`src/rtl/zero_pattern_gen_if.sv`:
```
// Request/result handshake bundle for zero_pattern_gen.
// The master side issues requests and consumes results; the slave side is the generator.
interface zero_pattern_gen_if #(
    parameter int WIDTH = 32
);
    localparam int CW = $clog2(WIDTH) + 1;

    logic             in_valid;
    logic             in_ready;
    logic [CW-1:0]    count;
    logic             leading_or_trailing;
    logic             out_valid;
    logic             out_ready;
    logic [WIDTH-1:0] data;
    logic             err;

    modport master (
        output in_valid,
        output count,
        output leading_or_trailing,
        output out_ready,
        input  in_ready,
        input  out_valid,
        input  data,
        input  err
    );

    modport slave (
        input  in_valid,
        input  count,
        input  leading_or_trailing,
        input  out_ready,
        output in_ready,
        output out_valid,
        output data,
        output err
    );
endinterface

```
`src/rtl/zero_pattern_gen.sv`:
```
// Builds the canonical word with exactly `count` leading (or trailing) zeros
// followed by a single 1 by walking a one-hot seed across the word, one bit per cycle.
//
// state | meaning
// IDLE  | waiting for a request, in_ready = 1
// SHIFT | moving the seed bit one position per cycle until the counter empties
// DONE  | result valid, held until the consumer takes it
module zero_pattern_gen #(
    parameter int WIDTH = 32
) (
    input  logic                 clk,
    input  logic                 rst_n,
    zero_pattern_gen_if.slave    bus
);
    localparam int CW = $clog2(WIDTH) + 1;
    localparam logic [CW-1:0]    WIDTH_C = CW'(WIDTH);
    localparam logic [WIDTH-1:0] MSB_ONLY = {1'b1, {(WIDTH-1){1'b0}}};
    localparam logic [WIDTH-1:0] LSB_ONLY = {{(WIDTH-1){1'b0}}, 1'b1};

    typedef enum logic [1:0] {
        IDLE  = 2'd0,
        SHIFT = 2'd1,
        DONE  = 2'd2
    } state_t;

    state_t           state_q;
    logic [WIDTH-1:0] data_q;
    logic [CW-1:0]    cnt_q;
    logic             dir_q;
    logic             err_q;
    logic             in_ready_q;
    logic             out_valid_q;

    logic [WIDTH-1:0] seed_d;
    logic [WIDTH-1:0] shift_d;

    // Seed for a new request and the one-step shift of the current word (zero fill).
    always_comb begin
        seed_d  = bus.leading_or_trailing ? MSB_ONLY : LSB_ONLY;
        shift_d = dir_q ? (data_q >> 1) : (data_q << 1);
    end

    // Control FSM; handshake outputs are registered alongside the state.
    always_ff @(posedge clk or negedge rst_n) begin
        if (!rst_n) begin
            state_q     <= IDLE;
            data_q      <= '0;
            cnt_q       <= '0;
            dir_q       <= 1'b0;
            err_q       <= 1'b0;
            in_ready_q  <= 1'b1;
            out_valid_q <= 1'b0;
        end else begin
            case (state_q)
                IDLE: begin
                    if (bus.in_valid) begin
                        dir_q      <= bus.leading_or_trailing;
                        in_ready_q <= 1'b0;
                        if (bus.count > WIDTH_C) begin
                            // Out-of-range request: report immediately, no shifting.
                            data_q      <= '0;
                            cnt_q       <= '0;
                            err_q       <= 1'b1;
                            out_valid_q <= 1'b1;
                            state_q     <= DONE;
                        end else begin
                            data_q <= seed_d;
                            cnt_q  <= bus.count;
                            err_q  <= 1'b0;
                            if (bus.count == '0) begin
                                out_valid_q <= 1'b1;
                                state_q     <= DONE;
                            end else begin
                                state_q <= SHIFT;
                            end
                        end
                    end
                end
                SHIFT: begin
                    data_q <= shift_d;
                    cnt_q  <= cnt_q - 1'b1;
                    if (cnt_q == CW'(1)) begin
                        out_valid_q <= 1'b1;
                        state_q     <= DONE;
                    end
                end
                DONE: begin
                    // Data is kept after the handshake; only the error flag clears.
                    if (bus.out_ready) begin
                        err_q       <= 1'b0;
                        out_valid_q <= 1'b0;
                        in_ready_q  <= 1'b1;
                        state_q     <= IDLE;
                    end
                end
                default: begin
                    state_q     <= IDLE;
                    in_ready_q  <= 1'b1;
                    out_valid_q <= 1'b0;
                end
            endcase
        end
    end

    assign bus.in_ready  = in_ready_q;
    assign bus.out_valid = out_valid_q;
    assign bus.data      = data_q;
    assign bus.err       = err_q;
endmodule

```
`src/flat_wrapper.sv`:
```
// flat-port wrapper written by rule: the top's interface ports become plain ports
module zero_pattern_gen_flat 
#(
    parameter int WIDTH = 32
)
  (clk, rst_n, bus_in_valid, bus_count, bus_leading_or_trailing, bus_out_ready, bus_in_ready, bus_out_valid, bus_data, bus_err);
  zero_pattern_gen_if #(.WIDTH(WIDTH)) bus_i ();
  input  logic clk;
  input  logic rst_n;
  input wire logic [$bits(bus_i.in_valid)-1:0] bus_in_valid;
  input wire logic [$bits(bus_i.count)-1:0] bus_count;
  input wire logic [$bits(bus_i.leading_or_trailing)-1:0] bus_leading_or_trailing;
  input wire logic [$bits(bus_i.out_ready)-1:0] bus_out_ready;
  output wire logic [$bits(bus_i.in_ready)-1:0] bus_in_ready;
  output wire logic [$bits(bus_i.out_valid)-1:0] bus_out_valid;
  output wire logic [$bits(bus_i.data)-1:0] bus_data;
  output wire logic [$bits(bus_i.err)-1:0] bus_err;
  assign bus_i.in_valid = bus_in_valid;
  assign bus_i.count = bus_count;
  assign bus_i.leading_or_trailing = bus_leading_or_trailing;
  assign bus_i.out_ready = bus_out_ready;
  assign bus_in_ready = bus_i.in_ready;
  assign bus_out_valid = bus_i.out_valid;
  assign bus_data = bus_i.data;
  assign bus_err = bus_i.err;
  zero_pattern_gen #(.WIDTH(WIDTH)) u_core (.clk(clk), .rst_n(rst_n), .bus(bus_i));
endmodule
```
`config.mk`:
```
export PLATFORM = asap7
export DESIGN_NAME = zero_pattern_gen_flat
export DESIGN_NICKNAME = d
export VERILOG_FILES = /design/src/rtl/zero_pattern_gen_if.sv /design/src/rtl/zero_pattern_gen.sv /design/src/flat_wrapper.sv
export SDC_FILE = /design/constraint.sdc
export NUM_CORES = 1
export LEC_CHECK = 0
export ABC_AREA = 1
export CAP_MARGIN = 30
export CORE_MARGIN = 1
export CORE_UTILIZATION = 50
export CORNER = TC
export CTS_CLUSTER_DIAMETER = 40
export DETAILED_ROUTE_END_ITERATION = 10
export DONT_BUFFER_PORTS = 1
export GPL_TIMING_DRIVEN = 0
export MAX_ROUTING_LAYER = M5
export PLACE_DENSITY = 0.7
export SKIP_LAST_GASP = 1
export SLEW_MARGIN = 20
export SYNTH_ARGS = -nofsm -noshare
export SYNTH_HDL_FRONTEND = slang
export SYNTH_SLANG_ARGS = --single-unit
```
`constraint.sdc`:
```
# times in ps, capacitances in fF
create_clock -name clk -period 190 [get_ports clk]
set_input_delay 28.5 -clock clk [delete_from_list [all_inputs] [get_ports clk]]
set_output_delay 28.5 -clock clk [all_outputs]
set_load 5 [all_outputs]
```
After elaboration in Yosys (flattened, before gate mapping)
Cells that the tools add are included.
Word-level totals
  bits in registers: 44
  word-level logic and storage cells: 53
  input bits: 11
  output and inout bits: 35
Cells by class
  add/sub/neg operators: 1
  muxes and demuxes: 26
  equal/unequal tests: 7
  reductions and logical operators: 10
  bitwise logic cells: 1
  magnitude comparators: 1
Operators by type and width (number)
  two-way mux 32 bit: 4
  case mux 32 bit (2 select lines): 1
  two-way mux 6 bit: 2
  case mux 6 bit (2 select lines): 1
  two-way mux 2 bit: 5
  two-way mux 1 bit: 9
  AND reduction 3 bit: 3
  == test 6 x 1 -> 1 bit (second input constant): 1
  > comparator 6 bit (second input constant): 1
  zero test 6 bit: 1
  case mux 1 bit (3 select lines): 2
  case mux 2 bit (3 select lines): 1
  subtractor 6 x 1 -> 6 bit (second input constant): 1
  != test 2 bit (second input constant): 2
  AND reduction 2 bit: 2
  AND reduction 4 bit: 1
  nonzero test 2 bit: 2
  != test 3 x 1 -> 1 bit (second input constant): 1
  == test 2 x 1 -> 1 bit (second input constant): 1
  == test 2 bit (second input constant): 1
  zero test 2 bit: 1
  != test 2 x 1 -> 1 bit (second input constant): 1
  case mux 1 bit (2 select lines): 1
  NOT 1 bit: 1

Depth between registers and ports, before layout
Gate-level depths: netlist of run 1.
  depth after elaboration: 5
  depth in mapped cells: 7
  depth with buffers taken out: 7

Least setup slack after synthesis of run 1
No wires, ideal clock.
  kind: register to register
  from: register u_core.state_q[1]
  to: register u_core.out_valid_q (netlist: u_core.bus.out_valid)
  arrival: 190.2 ps
  required time: 167.2 ps
  slack: -23.0 ps
  cell stages (with the launch flop): 8
  library setup time: 22.8 ps
  period minus slack after synthesis: 213.0 ps
  buffers on the path: 0
  cell sequence: DFFASRHQNx1 -> INVx2 -> NOR2x2 -> INVx2 -> AOI21x1 -> NOR3x1 -> NAND2x1 -> NAND2x1
Between the ends
  cells in the longest elaborated chain, start to end: 3
  elaborated cells between the ends (all ways): 9
  classes of those cells: 6 x eq/ne; 1 x mux; 2 x reduce/logical
Ends and longest elaborated chain
  from (decl): RTL line zero_pattern_gen.sv:26  | state_t state_q;
  from (signal assigned): RTL line zero_pattern_gen.sv:46  | state_q <= IDLE;
  from (signal assigned): RTL line zero_pattern_gen.sv:65  | state_q <= DONE;
  from (signal assigned): RTL line zero_pattern_gen.sv:72  | state_q <= DONE;
  == test 2 x 1 -> 1 bit, or another cell as far along: RTL line zero_pattern_gen.sv:54  | case (state_q)
  != test 2 x 1 -> 1 bit (no source line), or another cell as far along
  AND reduction 4 bit (no source line)
  to (signal assigned): RTL line zero_pattern_gen.sv:52  | out_valid_q <= 1'b0;
  to (signal assigned): RTL line zero_pattern_gen.sv:64  | out_valid_q <= 1'b1;
  to (signal assigned): RTL line zero_pattern_gen.sv:71  | out_valid_q <= 1'b1;
  to (decl): RTL line zero_pattern_gen.sv:32  | logic out_valid_q;
Parallel ways exist; a longest one is shown, timed or not.
A chain may end at the register's enable or synchronous reset.

Worst setup path in the final report of run 1
  from: register u_core.state_q[1]
  to: register u_core.cnt_q[3]
Between the ends
  cells in the longest elaborated chain, start to end: 3
  elaborated cells between the ends (all ways): 6
  classes of those cells: 2 x eq/ne; 1 x mux; 3 x reduce/logical
Ends and longest elaborated chain
  == test 2 x 1 -> 1 bit / zero test 2 bit (equally long branches): RTL line zero_pattern_gen.sv:54
  nonzero test 2 bit (no source line) / != test 2 bit (equally long branches)
  AND reduction 2 bit (no source line)
  to (signal assigned): RTL line zero_pattern_gen.sv:68  | cnt_q <= bus.count;
  to (signal assigned): RTL line zero_pattern_gen.sv:81  | cnt_q <= cnt_q - 1'b1;
  to (decl): RTL line zero_pattern_gen.sv:28  | logic [CW-1:0] cnt_q;
Parallel ways exist; a longest one is shown, timed or not.

==> impl_metrics.ini, run 1 <==
[placed_design]
dp_slack_ps = -40.8
placedCellCount = 382
hpwl_um = 519
gp_congestion = 0.551
numPortBuffers = 0

[floorplan]
row_count = 31
initial_utilization_pct = 51.7
die_y_um = 10.6
die-width_um = 10.6
design.core.area_um2 = 71.9
ioPinCount = 46
die-area_um2 = 113

[setup_path]
startpoint_type = flop
cp_max_fo = 5
cp_cell_sequence = INVx2 > NOR2x2 > BUFx6f > AND3x4 > AO21x1 > AOI21x1
arrival_ps = 258
path_buf_inv = 2
crit_cells = 6
rr_worst_depth = 6
critPathSlowestCell = DFFASRHQNx1
critPathTopFamily = flip-flops
critPathRequiredTime_ps = 230
crit_type = reg2reg
max_stage_delay_ps = 72
crit_path_end_kind = flop

[timing]
fin_worst_skew_ps = 5.58
max_freq_mhz = 4590
finalWorstSetupSlack_ps = -27.9
slew_headroom_pct = 39.1
slew_viol_final = 0
tightest_slew_ps = 195
hold_slack_ps = 2.88
final.min_clock_period_ps = 218
setup_viol_count_final = 43
hold_viol = 0
timing.final.crit_share_pct = 115
rsz0062_at_grt = true
setup_tns_ps = -759

[grt]
grt_overflow = 0
grt_max_degree = 45
grt_usage_pct = 11.5
grt_first_pass_wirelength_um = 1270
grt_pass1_vias = 2664

[detailed_routing]
drc_errors = 0
via_per_inst = 6.13
drt-total-wl_um = 792
wire_per_inst_um = 1.78
dr_total_vias = 2730
drt-initial-drc-count = 49
dr.pass1.iters = 3
ant_nets = 0

[min_path]
holdPathStages = 3
min_path_type = in2reg

[flow_run]
max-cap-violations = 0

[pwr]
powerDensity_mw_per_mm2 = 40800
ir_drop_mv = 10.5
leakagePower_uw = 0.0360

[logic_synthesis]
synth_top_cells_by_count = 52 x NAND2x1, 44 x DFFASRHQNx1, 43 x INVx1
async_flop_share_pct = 100
yosysWarnings = 1
synth_top_cell_by_area = DFFASRHQNx1
ys_ff_latch = 44
avgSynthCellArea_um2 = 0.134
yosysMostFrequentCell = NAND2x1
netlist_instances = 277
synthTopCellsByArea = DFFASRHQNx1 45%, NAND2x1 12%, AO32x1 6.6%, AO21x1 5.9%, INVx1 5.1%
ys_types = 22
ys_seq_area_share_pct = 44.9
synth_top_area_share_pct = 44.9
synth_area_um2 = 37.1
synth_ff_type = DFFASRHQNx1

[cells_and_area]
final_nets = 393
area_delta_synth_final_pct = 29.1
post-route-util_pct = 66.7
layoutNonFillerInstCount = 445
antennaDiodeCount = 0
layout-drive-gt1-share_pct = 38.6

[clock_network]
clock_latency_ps = 56
clkSinkCount = 44
clk_path_buf_depth = 2
cts.reportedPaths.clkPinSlew_ps = 43
ctsHtreeMaxLevel = 2
cts_tree = done
cts_buffers = 5
cts_root_buf = BUFx2

[run_status]
outcome = complete, but fails checks
violations = negative setup slack
[cell families (layout without fill, tap and decap cells)]
logic type      count (synthesis)  count (layout)  share of synthesized area, %
simple gates                   89              89                          22.3
flops                          44              44                          44.9
buf+inv                        62             125                          9.66
other cells                     1              44                         0.118
compound gates                 81              81                          23.0
[path summary, 6_finish.rpt]
kind                                       end               from  slack [ps]
setup reg to reg               u_core.cnt_q[3]  u_core.state_q[1]         -28
hold / removal                 u_core.cnt_q[1]       bus_count[1]           3
setup / recovery               u_core.cnt_q[3]  u_core.state_q[1]         -28
max in group asynchronous  u_core.bus.in_ready              rst_n         106
min in group asynchronous   u_core.bus.data[7]              rst_n           5
hold reg to reg                u_core.cnt_q[4]    u_core.cnt_q[4]          67
[flip-flops by register name (all words and copies together) (netlist names)]
register / count
u_core.bus.err: 1
u_core.bus.data: 32
u_core.cnt_q: 6
u_core.bus.out_valid: 1
u_core.bus.in_ready: 1
u_core.dir_q: 1
u_core.state_q: 2
[cell type report]
cell class	count	area (um2)
clock inverter	1	0.102
multi-input combinational	170	17.2
buffer	15	2.08
timing repair buffer	55	4.65
sequential	44	16.7
inverter	47	2.68
tap	62	1.81
clock buffer	7	0.773
tie	44	1.92
fill	379	23.9
[worst reg2reg max path, stage by stage (launching register included)]
cell	delay, ps
DFFASRHQNx1	72
INVx2	20
NOR2x2	23
BUFx6f	26
AND3x4	26
AO21x1	23
AOI21x1	12
[per-layer routing]
layer / vias to the layer above / global-route usage [%] / routed length (um)
M1: 1070 / - / -
M2: 1490 / 18.4 / 288
M3: 144 / 19.1 / 403
M4: 26 / 3.37 / 78
M5: 0 / 1.70 / 22
M6: 0 / - / 0
M7: - / - / 0
[power breakdown]
part           switching [uW]  leakage [uW]  internal (uW)
clock                    95.0       0.00108           74.4
combinational             736        0.0281            515
sequential                101       0.00683            434
total                     932        0.0360           1020
[through the flow]
| stage | power [uW] | instance area (um2) |
|---|---|---|
| 6_report | 1960 | 47.9 |
| 5_1_grt | 2030 | 47.9 |
| 4_1_cts | 1890 | 46.6 |
| 3_5_place_dp | 1520 | 40.9 |
| 3_3_place_gp | 1510 | 40.9 |
| 2_1_floorplan | 1420 | 39.1 |
[what timing repair did]
action                                  CTS  global route
endpoints found under the setup margin   73            74
hold endpoints to repair                 55             1
hold buffers                             13             1
gates cloned                              2             0
setup buffers                            29            10
pin swaps                                 5             4
gates resized for setup                  44            13
[placed cells by master, fill, tap and decap left out]
cell type / instances
INVx3: 1
AO21x1: 25
BUFx3: 41
BUFx4f: 1
AO22x1: 1
TIEHIx1: 44
NOR3x1: 3
AOI21x1: 10
AND2x4: 1
DFFASRHQNx1: 44
OR2x2: 1
INVx4: 2
NAND2x1: 51
BUFx12f: 1
NOR2x1: 8
OA21x2: 14
BUFx2: 21
AND3x4: 1
AO32x1: 21
NAND3x1: 2
OAI21x1: 10
AND2x2: 11
INVx2: 35
INVx5: 1
BUFx10: 2
INVx1: 9
NOR2x2: 2
NAND2x2: 1
NAND3x2: 1
BUFx6f: 11
AND3x1: 7
Note: power is estimated with default switching activity, not from simulation.
==> run 2, diff against run 1 <==
- CORE_UTILIZATION: 50 -> 40
- PLACE_DENSITY: 0.7 -> unset
==> run 2 against run 1 <==
Net effect:
- total power is 3.0% lower
- global-route usage decreased by 2.2 points
- largest power group unchanged
- core utilization down 14 points
- maximum frequency is 2.7% higher
- clock power shrank 12%
- critical path type unchanged
- critical path depth unchanged
- cell area shrank 1.5%
- worst setup slack better by 5.7 ps
- largest cell class unchanged
- the run still ends with negative setup slack unresolved
- register-to-register slack better by 6 ps
==> impl_metrics.ini, run 2 (same netlist as run 1, synthesis figures left out) <==
[setup_path]
cp_max_fo = 10
crit_start = u_core.state_q[0]
crit_path_end_kind = flop
rr_worst_depth = 6
reg2reg_from = u_core.state_q[0]
arrival_ps = 252
critPathRequiredTime_ps = 230
startpoint_type = flop
crit_type = reg2reg

[timing]
setup_viol_count_final = 42
tightest_slew_ps = 202
timing.final.crit_share_pct = 112
finalWorstSetupSlack_ps = -22.2
hold_slack_ps = 1.17
hold_viol = 0
rsz0062_at_grt = true
slew_viol_final = 0
max_freq_mhz = 4710
final.min_clock_period_ps = 212
slew_headroom_pct = 36.8
fin_worst_skew_ps = 4.91

[clock_network]
cts_tree = done
clock_latency_ps = 56
clkSinkCount = 44
cts_root_buf = BUFx2
ctsHtreeMaxLevel = 2
cts_buffers = 5
clk_path_buf_depth = 2
cts.reportedPaths.clkPinSlew_ps = 41

[grt]
grt_max_degree = 45
grt_overflow = 0
grt_pass1_vias = 2485
grt_first_pass_wirelength_um = 1250
grt_usage_pct = 9.24

[cells_and_area]
antennaDiodeCount = 0
area_delta_synth_final_pct = 27.2
layoutNonFillerInstCount = 446
layout_common_cells = 51 x NAND2x1, 44 x DFFASRHQNx1, 44 x TIEHIx1
nFillCells = 517
layout-drive-gt1-share_pct = 37.0
post-route-util_pct = 52.3
final_common_cell = NAND2x1
final_nets = 386
final_cell_area_um2 = 47.2
largest_reg_flops = 32

[detailed_routing]
wire_per_inst_um = 1.76
dr_total_vias = 2762
drt-initial-drc-count = 86
via_per_inst = 6.19
dr.pass1.iters = 3
ant_nets = 0
drc_errors = 0
drt-total-wl_um = 783

[floorplan]
die-area_um2 = 135
design.core.area_um2 = 90.3
ioPinCount = 46
initial_utilization_pct = 41.1
die_y_um = 11.6
die-width_um = 11.6
row_count = 35

[pwr]
leakagePower_uw = 0.0346
powerDensity_mw_per_mm2 = 40200
ir_drop_mv = 11.7

[placed_design]
numPortBuffers = 0
gp_congestion = 0.543
postPlaceCellArea_um2 = 41.2
placedCellCount = 390
hpwl_um = 542

[run_status]
outcome = complete, but fails checks
violations = negative setup slack

[flow_run]
max-cap-violations = 0

[min_path]
hp-start = bus_count[3]
min_path_type = in2reg
holdPathStages = 4
run 2: changes by cell type in the layout (fill, tap and decap cells not counted), sizes merged:
cell / delta
BUF: -7
run 2: through the flow:
step	TNS, ps	setup WS (ps)	power [uW]
after floorplan	-438	-21.9	1420
after global placement	-1102	-38.3	1520
after detailed placement	-1144	-38.2	1520
after CTS	-719	-22.7	1860
after global routing	-988	-29.2	1980
final	-690	-22.2	1900
run 2: layout make-up:
type	instances	area, um2	area share [%]
well taps	70	2.04	4.32
flip-flops and latches	44	16.7	35.3
multi-input cells	170	17.1	36.1
repair buffers	48	4.07	8.62
clock buffers	7	0.642	1.36
plain buffers	15	2.06	4.35
clock inverters	1	0.0729	0.154
inverters	47	2.67	5.65
tie cells	44	1.92	4.08
run 2: timing repair:
action | 4_1_cts | 5_1_grt
hold buffers | 11 | 1
setup buffers | 28 | 7
gates cloned | 0 | 1
endpoints found under the hold margin | 56 | 1
endpoints found under the setup margin | 73 | 66
pin swaps | 1 | 0
gates resized for setup | 44 | 8
run 2: worst paths after layout:
check	to	slack (ps)
setup / recovery	u_core.bus.data[6]	-22
setup reg to reg	u_core.bus.data[6]	-22
hold / removal	u_core.cnt_q[3]	1
min in group asynchronous	u_core.bus.data[2]	5
max in group asynchronous	u_core.bus.in_ready	94
hold reg to reg	u_core.cnt_q[4]	67
run 2: critical path, stage by stage (launching register included):
cell	delay, ps
DFFASRHQNx1	68
BUFx6f	26
NOR2x2	17
BUFx6f	25
OA21x2	23
OA21x2	21
AO21x1	15
run 2: where the power goes:
group          internal (uW)  switching (uW)  leakage [uW]  total (uW)
logic                    495             720        0.0269        1220
clock network           56.3            91.3      0.000793         148
registers                434             100       0.00683         534
total                    985             911        0.0346        1900
run 2: layer usage:
layer / part of all wire [%] / GRT usage (%) / up-vias / wire length (um)
M1: - / - / 1056 / -
M2: 40 / 16.8 / 1552 / 315
M3: 48 / 14.0 / 128 / 379
M4: 8.7 / 2.36 / 26 / 68
M5: 2.3 / 1.53 / 0 / 18
M6: 0 / - / 0 / 0
M7: 0 / - / - / 0
